==> src/rtl/keypad_pkg.sv <==
// Shared key codes, scanner FSM states and the row/column key map for the 4x3 keypad scanner.
package keypad_pkg;

  localparam logic [3:0] KEY_0    = 4'h0;
  localparam logic [3:0] KEY_1    = 4'h1;
  localparam logic [3:0] KEY_2    = 4'h2;
  localparam logic [3:0] KEY_3    = 4'h3;
  localparam logic [3:0] KEY_4    = 4'h4;
  localparam logic [3:0] KEY_5    = 4'h5;
  localparam logic [3:0] KEY_6    = 4'h6;
  localparam logic [3:0] KEY_7    = 4'h7;
  localparam logic [3:0] KEY_8    = 4'h8;
  localparam logic [3:0] KEY_9    = 4'h9;
  localparam logic [3:0] KEY_STAR = 4'hA;
  localparam logic [3:0] KEY_HASH = 4'hB;
  localparam logic [3:0] KEY_NONE = 4'hF;

  typedef enum logic [1:0] {
    IDLE,
    PRESS_WAIT,
    HELD,
    RELEASE_WAIT
  } kp_state_e;

  // Entry row*3+col; column 0 is the one driven by COL_N=110.
  localparam logic [0:11][3:0] KEY_MAP = {
    KEY_1,    KEY_2, KEY_3,
    KEY_4,    KEY_5, KEY_6,
    KEY_7,    KEY_8, KEY_9,
    KEY_STAR, KEY_0, KEY_HASH
  };

  function automatic logic [3:0] key_at(input logic [1:0] row, input logic [1:0] col);
    logic [3:0] idx;
    idx = {2'b00, row} * 4'd3 + {2'b00, col};
    if (col == 2'd3) return KEY_NONE;
    return KEY_MAP[idx];
  endfunction

endpackage

==> src/rtl/keypad_sync.sv <==
// Two-flop synchroniser for asynchronous inputs; resets to the inactive level.
module keypad_sync #(
  parameter int               WIDTH   = 4,
  parameter logic [WIDTH-1:0] RST_VAL = '1
) (
  input  logic             clk,
  input  logic             rst,
  input  logic [WIDTH-1:0] d,
  output logic [WIDTH-1:0] q
);

  logic [WIDTH-1:0] meta;

  // NOTE: non-blocking assignments so both stages sample the pre-edge values.
  always_ff @(posedge clk or posedge rst) begin
    if (rst) begin
      meta <= RST_VAL;
      q    <= RST_VAL;
    end else begin
      meta <= d;
      q    <= meta;
    end
  end

endmodule

==> src/rtl/keypad_scan.sv <==
// 4x3 keypad column scanner with per-frame debounce FSM.
// Optional KEYPAD_OCTAVE_EN: '*' and '#' step a one-hot octave select instead of reporting a key.
module keypad_scan
  import keypad_pkg::*;
#(
  parameter int SCAN_CNT   = 50000,
  parameter int DEBOUNCE_N = 3
) (
  input  logic       CLK,
  input  logic       RST,
  input  logic       EN,
  input  logic [3:0] ROW_N,
  output logic [2:0] COL_N,
  output logic [3:0] KEY_CODE,
  output logic       KEY_VALID,
  output logic       KEY_PRESS,
  output logic [2:0] OCTAVE
);

  localparam int         CW   = $clog2(SCAN_CNT);
  localparam logic [3:0] DB_N = 4'(DEBOUNCE_N);

  logic [3:0]    row_sync;
  logic [CW-1:0] cyc_cnt;
  logic [1:0]    col_idx;
  logic          slot_end, frame_end;
  logic [1:0]    acc_cnt, hit_cnt;
  logic [3:0]    acc_code, hit_code, raw_code;
  kp_state_e     state, state_n;
  logic [3:0]    cand, cand_n;
  logic [3:0]    db_cnt, db_cnt_n;
  logic          accept, release_done, is_oct;

  keypad_sync #(.WIDTH(4)) u_sync (
    .clk (CLK),
    .rst (RST),
    .d   (ROW_N),
    .q   (row_sync)
  );

  assign slot_end  = (cyc_cnt == CW'(SCAN_CNT - 1));
  assign frame_end = EN && slot_end && (col_idx == 2'd2);

  // Counters sit at column 0, cycle 0 while disabled, so scanning restarts there.
  always_ff @(posedge CLK or posedge RST) begin
    if (RST) begin
      cyc_cnt <= '0;
      col_idx <= '0;
    end else if (!EN) begin
      cyc_cnt <= '0;
      col_idx <= '0;
    end else if (slot_end) begin
      cyc_cnt <= '0;
      col_idx <= (col_idx == 2'd2) ? 2'd0 : col_idx + 2'd1;
    end else begin
      cyc_cnt <= cyc_cnt + CW'(1);
    end
  end

  always_comb begin
    case (col_idx)
      2'd0:    COL_N = 3'b110;
      2'd1:    COL_N = 3'b101;
      default: COL_N = 3'b011;
    endcase
    if (!EN) COL_N = 3'b111;
  end

  // Hit count saturates at 2: anything beyond one key is simply "ambiguous".
  always_comb begin
    hit_cnt  = acc_cnt;
    hit_code = acc_code;
    for (int r = 0; r < 4; r++) begin
      if (!row_sync[r]) begin
        if (hit_cnt != 2'd2) hit_cnt = hit_cnt + 2'd1;
        hit_code = key_at(2'(r), col_idx);
      end
    end
    raw_code = (hit_cnt == 2'd1) ? hit_code : KEY_NONE;
  end

  always_ff @(posedge CLK or posedge RST) begin
    if (RST) begin
      acc_cnt  <= '0;
      acc_code <= KEY_NONE;
    end else if (!EN || frame_end) begin
      acc_cnt  <= '0;
      acc_code <= KEY_NONE;
    end else if (slot_end) begin
      acc_cnt  <= hit_cnt;
      acc_code <= hit_code;
    end
  end

  always_ff @(posedge CLK or posedge RST) begin
    if (RST) begin
      state  <= IDLE;
      cand   <= KEY_NONE;
      db_cnt <= '0;
    end else begin
      state  <= state_n;
      cand   <= cand_n;
      db_cnt <= db_cnt_n;
    end
  end

  // NOTE: every output of this block gets a default first, so no path infers a latch.
  always_comb begin
    state_n      = state;
    cand_n       = cand;
    db_cnt_n     = db_cnt;
    accept       = 1'b0;
    release_done = 1'b0;
    if (!EN) begin
      state_n  = IDLE;
      db_cnt_n = '0;
    end else if (frame_end) begin
      case (state)
        IDLE: begin
          if (raw_code != KEY_NONE) begin
            cand_n   = raw_code;
            db_cnt_n = 4'd1;
            if (DB_N == 4'd1) begin
              state_n = HELD;
              accept  = 1'b1;
            end else begin
              state_n = PRESS_WAIT;
            end
          end
        end
        PRESS_WAIT: begin
          if (raw_code == cand) begin
            db_cnt_n = db_cnt + 4'd1;
            if (db_cnt + 4'd1 == DB_N) begin
              state_n = HELD;
              accept  = 1'b1;
            end
          end else begin
            state_n  = IDLE;
            db_cnt_n = '0;
          end
        end
        HELD: begin
          if (raw_code != cand) begin
            db_cnt_n = 4'd1;
            if (DB_N == 4'd1) begin
              state_n      = IDLE;
              db_cnt_n     = '0;
              release_done = 1'b1;
            end else begin
              state_n = RELEASE_WAIT;
            end
          end
        end
        default: begin
          if (raw_code == cand) begin
            state_n = HELD;
          end else if (db_cnt + 4'd1 == DB_N) begin
            state_n      = IDLE;
            db_cnt_n     = '0;
            release_done = 1'b1;
          end else begin
            db_cnt_n = db_cnt + 4'd1;
          end
        end
      endcase
    end
  end

`ifdef KEYPAD_OCTAVE_EN
  assign is_oct = (cand_n == KEY_STAR) || (cand_n == KEY_HASH);

  always_ff @(posedge CLK or posedge RST) begin
    if (RST) begin
      OCTAVE <= 3'b001;
    end else if (EN && accept) begin
      if (cand_n == KEY_STAR && OCTAVE != 3'b001) OCTAVE <= OCTAVE >> 1;
      if (cand_n == KEY_HASH && OCTAVE != 3'b100) OCTAVE <= OCTAVE << 1;
    end
  end
`else
  assign is_oct = 1'b0;
  assign OCTAVE = 3'b001;
`endif

  always_ff @(posedge CLK or posedge RST) begin
    if (RST) begin
      KEY_CODE  <= KEY_NONE;
      KEY_VALID <= 1'b0;
      KEY_PRESS <= 1'b0;
    end else begin
      KEY_PRESS <= 1'b0;
      if (!EN) begin
        KEY_VALID <= 1'b0;
      end else if (accept && !is_oct) begin
        KEY_CODE  <= cand_n;
        KEY_VALID <= 1'b1;
        KEY_PRESS <= 1'b1;
      end else if (release_done) begin
        KEY_VALID <= 1'b0;
      end
    end
  end

endmodule

==> config.mk <==
export PLATFORM = ihp-sg13g2
export DESIGN_NAME = keypad_scan
export DESIGN_NICKNAME = d
export VERILOG_FILES = /design/src/rtl/keypad_pkg.sv /design/src/rtl/keypad_sync.sv /design/src/rtl/keypad_scan.sv
export SDC_FILE = /design/constraint.sdc
export NUM_CORES = 1
export LEC_CHECK = 0
export BUFFER_PORTS_ARGS = -buffer_cell sg13g2_buf_2
export CORE_MARGIN = 20
export CORE_UTILIZATION = 50
export CTS_CLUSTER_SIZE = 7
export DETAILED_ROUTE_END_ITERATION = 10
export PLACE_DENSITY = 0.78
export SKIP_LAST_GASP = 1
export SLEW_MARGIN = 0
export SYNTH_ARGS = -nofsm -noshare
export SYNTH_HDL_FRONTEND = slang
export SYNTH_SLANG_ARGS = --single-unit
==> constraint.sdc <==
create_clock -name CLK -period 1.6 [get_ports CLK]
set_input_delay 0.16 -clock CLK [delete_from_list [all_inputs] [get_ports CLK]]
set_output_delay 0.16 -clock CLK [all_outputs]
set_load 0.1 [all_outputs]
==> results_dict.tcl, run 1 <==
set metrics [dict create \
    status "finished with violations" \
    violations "setup timing" \
    fin_ws_ns -0.161 \
    fmax_mhz 568 \
    num_antenna_cells 0 \
    timing.hold.ws_ns 0.0355 \
    path_max_fanout 7 \
    path_cells "buf_8 -> nor2b_2 -> o21ai_1 -> nand4_1 -> xnor2_1 -> nand4_1 -> a221oi_1 -> buf_2 -> a221oi_1 -> buf_2 -> o21ai_1 -> mux2_1" \
    grt_pass1_vias 2498 \
    ctsHoldBuffers 0 \
    ant_nets 0 \
    p_leak_uw 0.241 \
    drv_fanout 0 \
    synth_area_um2 4940 \
    fill_cells 469 \
    ir_drop_mv 5.43 \
    ys_seq_area_share_pct 47.6 \
    pre_cts_ws_ns -0.276 \
    drt-initial-drc-count 176 \
    fin_area_um2 6050 \
    drc 0 \
    finalClockSkew_ns 0.00627 \
    slew_violations 0 \
    hpwl_um 6580 \
    cts_inserted_buffers 9 \
    crit_type "flop to flop" \
    synthFlopType "dfrbpq_1" \
    synth_top_area_share_pct 47.6 \
    setup_violations 12 \
    fin_setup_tns_ns -1.49 \
    cp-end-kind "flop" \
    clock_latency_ns 0.23 \
    drive_above_1_share_pct 14.6 \
    grt_start_max_net_pins 9 \
    yosysTopAreaCell "dfrbpq_1" \
    startpoint_type "flop" \
    yosys.area_share.simple_pct 25.1 \
    final_cell_mix "86 x buf_1, 45 x dfrbpq_1, 36 x nor2_1" \
    antenna_found_initial 0 \
    dr.pass1.iters 4 \
    synth.distinct_cells 33 \
    power_per_cell_area_nw_per_um2 375 \
    root_buffer "buf_4" \
    wl_per_cell_um 20.4 \
    hold_violations 0 \
    grt_pass1_wl_um 14200 \
    cts_tree "built" \
    drv_cap 0 \
    dpl_cell_area_um2 5620 \
    clkTransAtPathRegs_ns 0.04 \
    synth_comb_area_leader "simple AND/OR/NAND/NOR gates" \
    fin_crit_sh_pct 110 \
    grt_overflow 0 \
    grtUsageTotal_pct 6.23 \
    worstHoldPathType "primary input to flop" \
    yosysWarningCount 1 \
    start_util_pct 52.9 \
    dieArea_um2 19400 \
    io-pin-count 19 \
    syn_avg_cell_area_um2 15.5 \
    fp.dieW_um 139 \
    n_tap_cell 0 \
    synthMuxAreaShare_pct 2.20 \
    fin_nets 441 \
    synth-compound-area-share_pct 12.1 \
    cts.sinks 48 \
    htree_levels 3 \
    ys_ff_latch 48 \
    core_area_um2 9340 \
    relSlewSlack_pct 88.4 \
    synth_xor_area_share_pct 6.17 \
    placementRows 25 \
    finalCriticalPeriod_ns 1.76 \
    cp.required_ns 1.71 \
    portBuffers 15 \
    clk_path_buf_depth 2 \
    place.gp.congestion 0.481 \
    syn2layout_area_growth_pct 22.4 \
    vias 2545 \
    cpPeakStageDelay_ns 0.20 \
    syn_inst 319 \
    detail_route.wirelength_um 8820 \
    rsz0062_at_grt "yes" \
    final_common_cell "buf_1" \
    worstMarginPinSlew_ns 0.291 \
    die_y_um 139 \
    synthTopCellsByArea "dfrbpq_1 48%, nor2_1 5.9%, o21ai_1 4.8%" \
    cp.arrival_ns 1.87 \
    via_per_inst 5.89 \
    slowest_stage "dfrbpq_2" \
]
## through the flow
| step | utilization, % | instances | total power [µW] |
|---|---|---|---|
| CTS | 63.4 | 424 | 2270 |
| global placement | 60.1 | 405 | 1800 |
| global route | 64.8 | 432 | 2340 |
| detailed placement | 60.1 | 405 | 1800 |
| finish | 64.8 | 432 | 2270 |
| floorplan | - | 320 | 1760 |
## critical path, delay by kind of cell, from the launching register on
family	cells	cell delay, ns
buffers and inverters	3	0.34
muxes	1	0.11
and+or+nand+nor	3	0.38
DFF	1	0.20
AOI/OAI and AO/OA	4	0.49
xor gates and xnor gates	1	0.11
## sequential cells by signal, summed over array words and instances (netlist names)
signal,count
KEY_CODE,4
u_sync.meta,4
state,2
cand,4
KEY_VALID,1
col_idx,2
KEY_PRESS,1
acc_code,4
cyc_cnt,16
db_cnt,4
u_sync.q,4
acc_cnt,2
## cells by family after synthesis
logic type	Yosys count
simple gates	138
compound gates	60
flops	48
buf+inv	44
xor+xnor	21
mux	6
other cells	2
## cell type report
type,instances,area [µm²],share of cell area [%]
Sequential cell,48,2360,39.0
Tie cell,3,21.8,0.360
Timing Repair Buffer,121,1080,17.9
Multi-Input combinational cell,225,2320,38.3
Inverter,26,142,2.34
Clock buffer,9,131,2.16
## final timing paths
| kind | from | endpoint | slack (ns) | cells after the start |
|---|---|---|---|---|
| max | u_sync.q[0] | db_cnt[2] | -0.16 | 12 |
| max reg2reg | u_sync.q[0] | db_cnt[2] | -0.16 | 12 |
| min | ROW_N[2] | u_sync.meta[2] | 0.04 | 2 |
| max in group asynchronous | RST | cyc_cnt[3] | 0.88 | 4 |
| min reg2reg | u_sync.meta[3] | u_sync.q[3] | 0.20 | 0 |
| min in group asynchronous | RST | state[0] | 0.22 | 2 |
## metal layers
| layer | share of wire [%] | vias to the layer above | GRT usage [%] | routed length, µm |
|---|---|---|---|---|
| Metal5 | 0 | - | 0 | 0 |
| Metal4 | 4.7 | 0 | 0.120 | 418 |
| Metal3 | 41 | 80 | 9.20 | 3580 |
| Metal2 | 55 | 1131 | 16.5 | 4820 |
| Metal1 | - | 1334 | - | - |
## synth_stat cells (8+ instances only)
cell type and instances:
dfrbpq_1 48, nor2_1 40, inv_1 26, o21ai_1 26, nand2_1 18, a21oi_1 17, nand3_1 14, and2_1 12
nand4_1 11, nor2b_1 11, xor2_1 11, xnor2_1 10, buf_1 9, a22oi_1 8, nand2b_1 8
## report_power, final
part	internal (µW)	switching, µW
sequential	1610	6.88
clock	207	244
combinational	83.7	112
total	1900	363
## timing repair
item                                    in CTS  in global routing
setup buffers                               10                  9
pin swaps                                   10                 17
endpoints found under the hold margin        0                  0
gates resized for setup                     14                 12
endpoints found under the setup margin      15                 23
No activity file was read; power rests on OpenSTA's default activity.
==> inputs of run 2 (changes only) <==
PLACE_DENSITY = 0.83   (was 0.78)
==> results_dict.tcl, run 2 (same netlist as run 1, synthesis figures left out) <==
set metrics [dict create \
    status "finished with violations" \
    violations "setup timing" \
    pre_cts_ws_ns -0.277 \
    cp-startpoint "u_sync.q[0]" \
    core_area_um2 9340 \
    grt.busiest_layer "Metal2" \
    drt-initial-drc-count 152 \
    clk_path_buf_depth 2 \
    grt_pass1_vias 2501 \
    finalClockSkew_ns 0.00472 \
    worstMarginPinSlew_ns 0.284 \
    fmax_mhz 522 \
    placementRows 25 \
    fin_ws_ns -0.316 \
    drv_cap 0 \
    hold_depth 2 \
    root_buffer "buf_4" \
    slew_violations 0 \
    grtUsageTotal_pct 6.46 \
    swShare_pct 16.4 \
    r2r-start "u_sync.q[0]" \
    startpoint_type "flop" \
    finalCriticalPeriod_ns 1.92 \
    cts_tree "built" \
    via_per_inst 5.93 \
    largest_reg_flops 16 \
    clock_latency_ns 0.23 \
    ir_drop_mv 4.10 \
    antenna_found_initial 0 \
    io-pin-count 19 \
    rsz0062_at_grt "yes" \
    cpPeakStageDelay_ns 0.28 \
    grt_pass1_wl_um 14500 \
    start_util_pct 52.9 \
    crit_type "flop to flop" \
    htree_levels 3 \
    fin_crit_sh_pct 120 \
    r2r_slack_ns -0.32 \
    ant_nets 0 \
    min_to "u_sync.meta[1]" \
    wl_metal4_um 487 \
    dpl_cell_area_um2 5570 \
    drive_above_1_share_pct 14.8 \
    vias 2645 \
    critPathTopFamily "simple AND/OR/NAND/NOR gates" \
    cts_inserted_buffers 9 \
    n_tap_cell 0 \
    worstHoldPathType "primary input to flop" \
    cp.required_ns 1.71 \
    grt_overflow 0 \
    holdCritStartpoint "ROW_N[1]" \
    grt_start_max_net_pins 9 \
    fin_nets 455 \
    grtUsagemetal3_pct 9.42 \
    final_cell_mix "101 x buf_1, 43 x dfrbpq_1, 35 x nor2_1" \
    path_max_fanout 7 \
    metal2_usage_pct 17.3 \
    p_int_uw 1910 \
    syn2layout_area_growth_pct 23.4 \
    dr.pass1.iters 4 \
    fp.dieW_um 139 \
    slowest_stage "a221oi_1" \
    r2r.worst_path.cells 11 \
    drv_fanout 0 \
    cts.sinks 48 \
    drc 0 \
    switchingPower_uw 375 \
    cp.arrival_ns 2.02 \
    wl_metal2_um 5270 \
    setup_violations 14 \
    num_antenna_cells 0 \
    portBuffers 15 \
    path_cells "buf_2 -> nor2b_1 -> o21ai_1 -> nand4_1 -> xnor2_1 -> nand4_1 -> a221oi_1 -> buf_2 -> xor2_1 -> and2_1 -> mux2_1" \
    hpwl_um 6780 \
    p_leak_uw 0.234 \
    fin_setup_tns_ns -3.07 \
    cp-end-kind "flop" \
    comb_power_share_pct 8.9 \
    fin_area_um2 6100 \
    power_per_cell_area_nw_per_um2 374 \
    final_common_cell "buf_1" \
    critPathBufInv 2 \
    relSlewSlack_pct 88.7 \
    wl_per_cell_um 21.4 \
    seq_power_share_pct 71.2 \
    regMostFlops "cyc_cnt" \
    clkTransAtPathRegs_ns 0.04 \
    timing.hold.ws_ns 0.0390 \
    place.gp.congestion 0.484 \
    reg2reg_to "db_cnt[2]" \
    detail_route.wirelength_um 9550 \
    power.total_uw 2280 \
    wl_metal3_um 3790 \
    gr-usage-metal4_pct 0.120 \
    clkPwrFrac_pct 19.9 \
    die_y_um 139 \
    hold_violations 0 \
    dieArea_um2 19400 \
]
==> run 2: cell types whose count changed in the layout (fill, tap and decap cells not counted), moves of 2 or more <==
| cell | previous run | this run |
|---|---|---|
| buf_1 | 86 | 101 |
| buf_8 | 9 | 5 |
| a21oi_1 | 12 | 15 |
| a21oi_2 | 5 | 2 |
| buf_2 | 24 | 26 |
| dfrbpq_1 | 45 | 43 |
| dfrbpq_2 | 3 | 5 |
==> run 2: worst max-delay path by stage <==
stage	to	slack [ns]	cells after the start
finish	db_cnt[2]	-0.32	11
global placement	db_cnt[2]	-0.16	11
global route	db_cnt[2]	-0.40	11
detailed placement	db_cnt[3]	-0.28	11
CTS	db_cnt[2]	-0.16	11
floorplan	db_cnt[2]	-0.04	12
==> run 2: power groups by stage <==
| stage | Clock, µW | Sequential [µW] | Combinational, µW |
|---|---|---|---|
| after floorplan | 0 | 1640 | 116 |
| final | 454 | 1620 | 202 |
| after detailed placement | 0 | 1640 | 162 |
| after global routing | 518 | 1620 | 218 |
| after CTS | 473 | 1620 | 182 |
| after global placement | 0 | 1640 | 155 |
==> run 2: final cells by class <==
type / count / area [µm²]
fillers: 476 / 3240
flip-flops and latches: 48 / 2360
multi-input cells: 225 / 2320
repair buffers: 135 / 1130
inverters: 26 / 143
clock buffers: 9 / 131
tie cells: 3 / 21.8
==> run 2: repair_timing <==
action / 4_1_cts / 5_1_grt
setup buffers: 18 / 21
hold buffers: 0 / 0
hold endpoints to repair: 0 / 0
pin swaps: 11 / 17
setup endpoints to repair: 15 / 22
gates resized for setup: 11 / 20
==> run 2: layer usage <==
metal,part of all wire (%),up-vias
Metal3,40,82
Metal5,0,-
Metal2,55,1202
Metal1,-,1361
Metal4,5.1,0
==> run 2: through the flow <==
stage	std cells	utilization, %
after floorplan	320	-
after global placement	404	59.6
after detailed placement	404	59.6
after CTS	431	63.1
after global routing	446	65.3
final	446	65.3
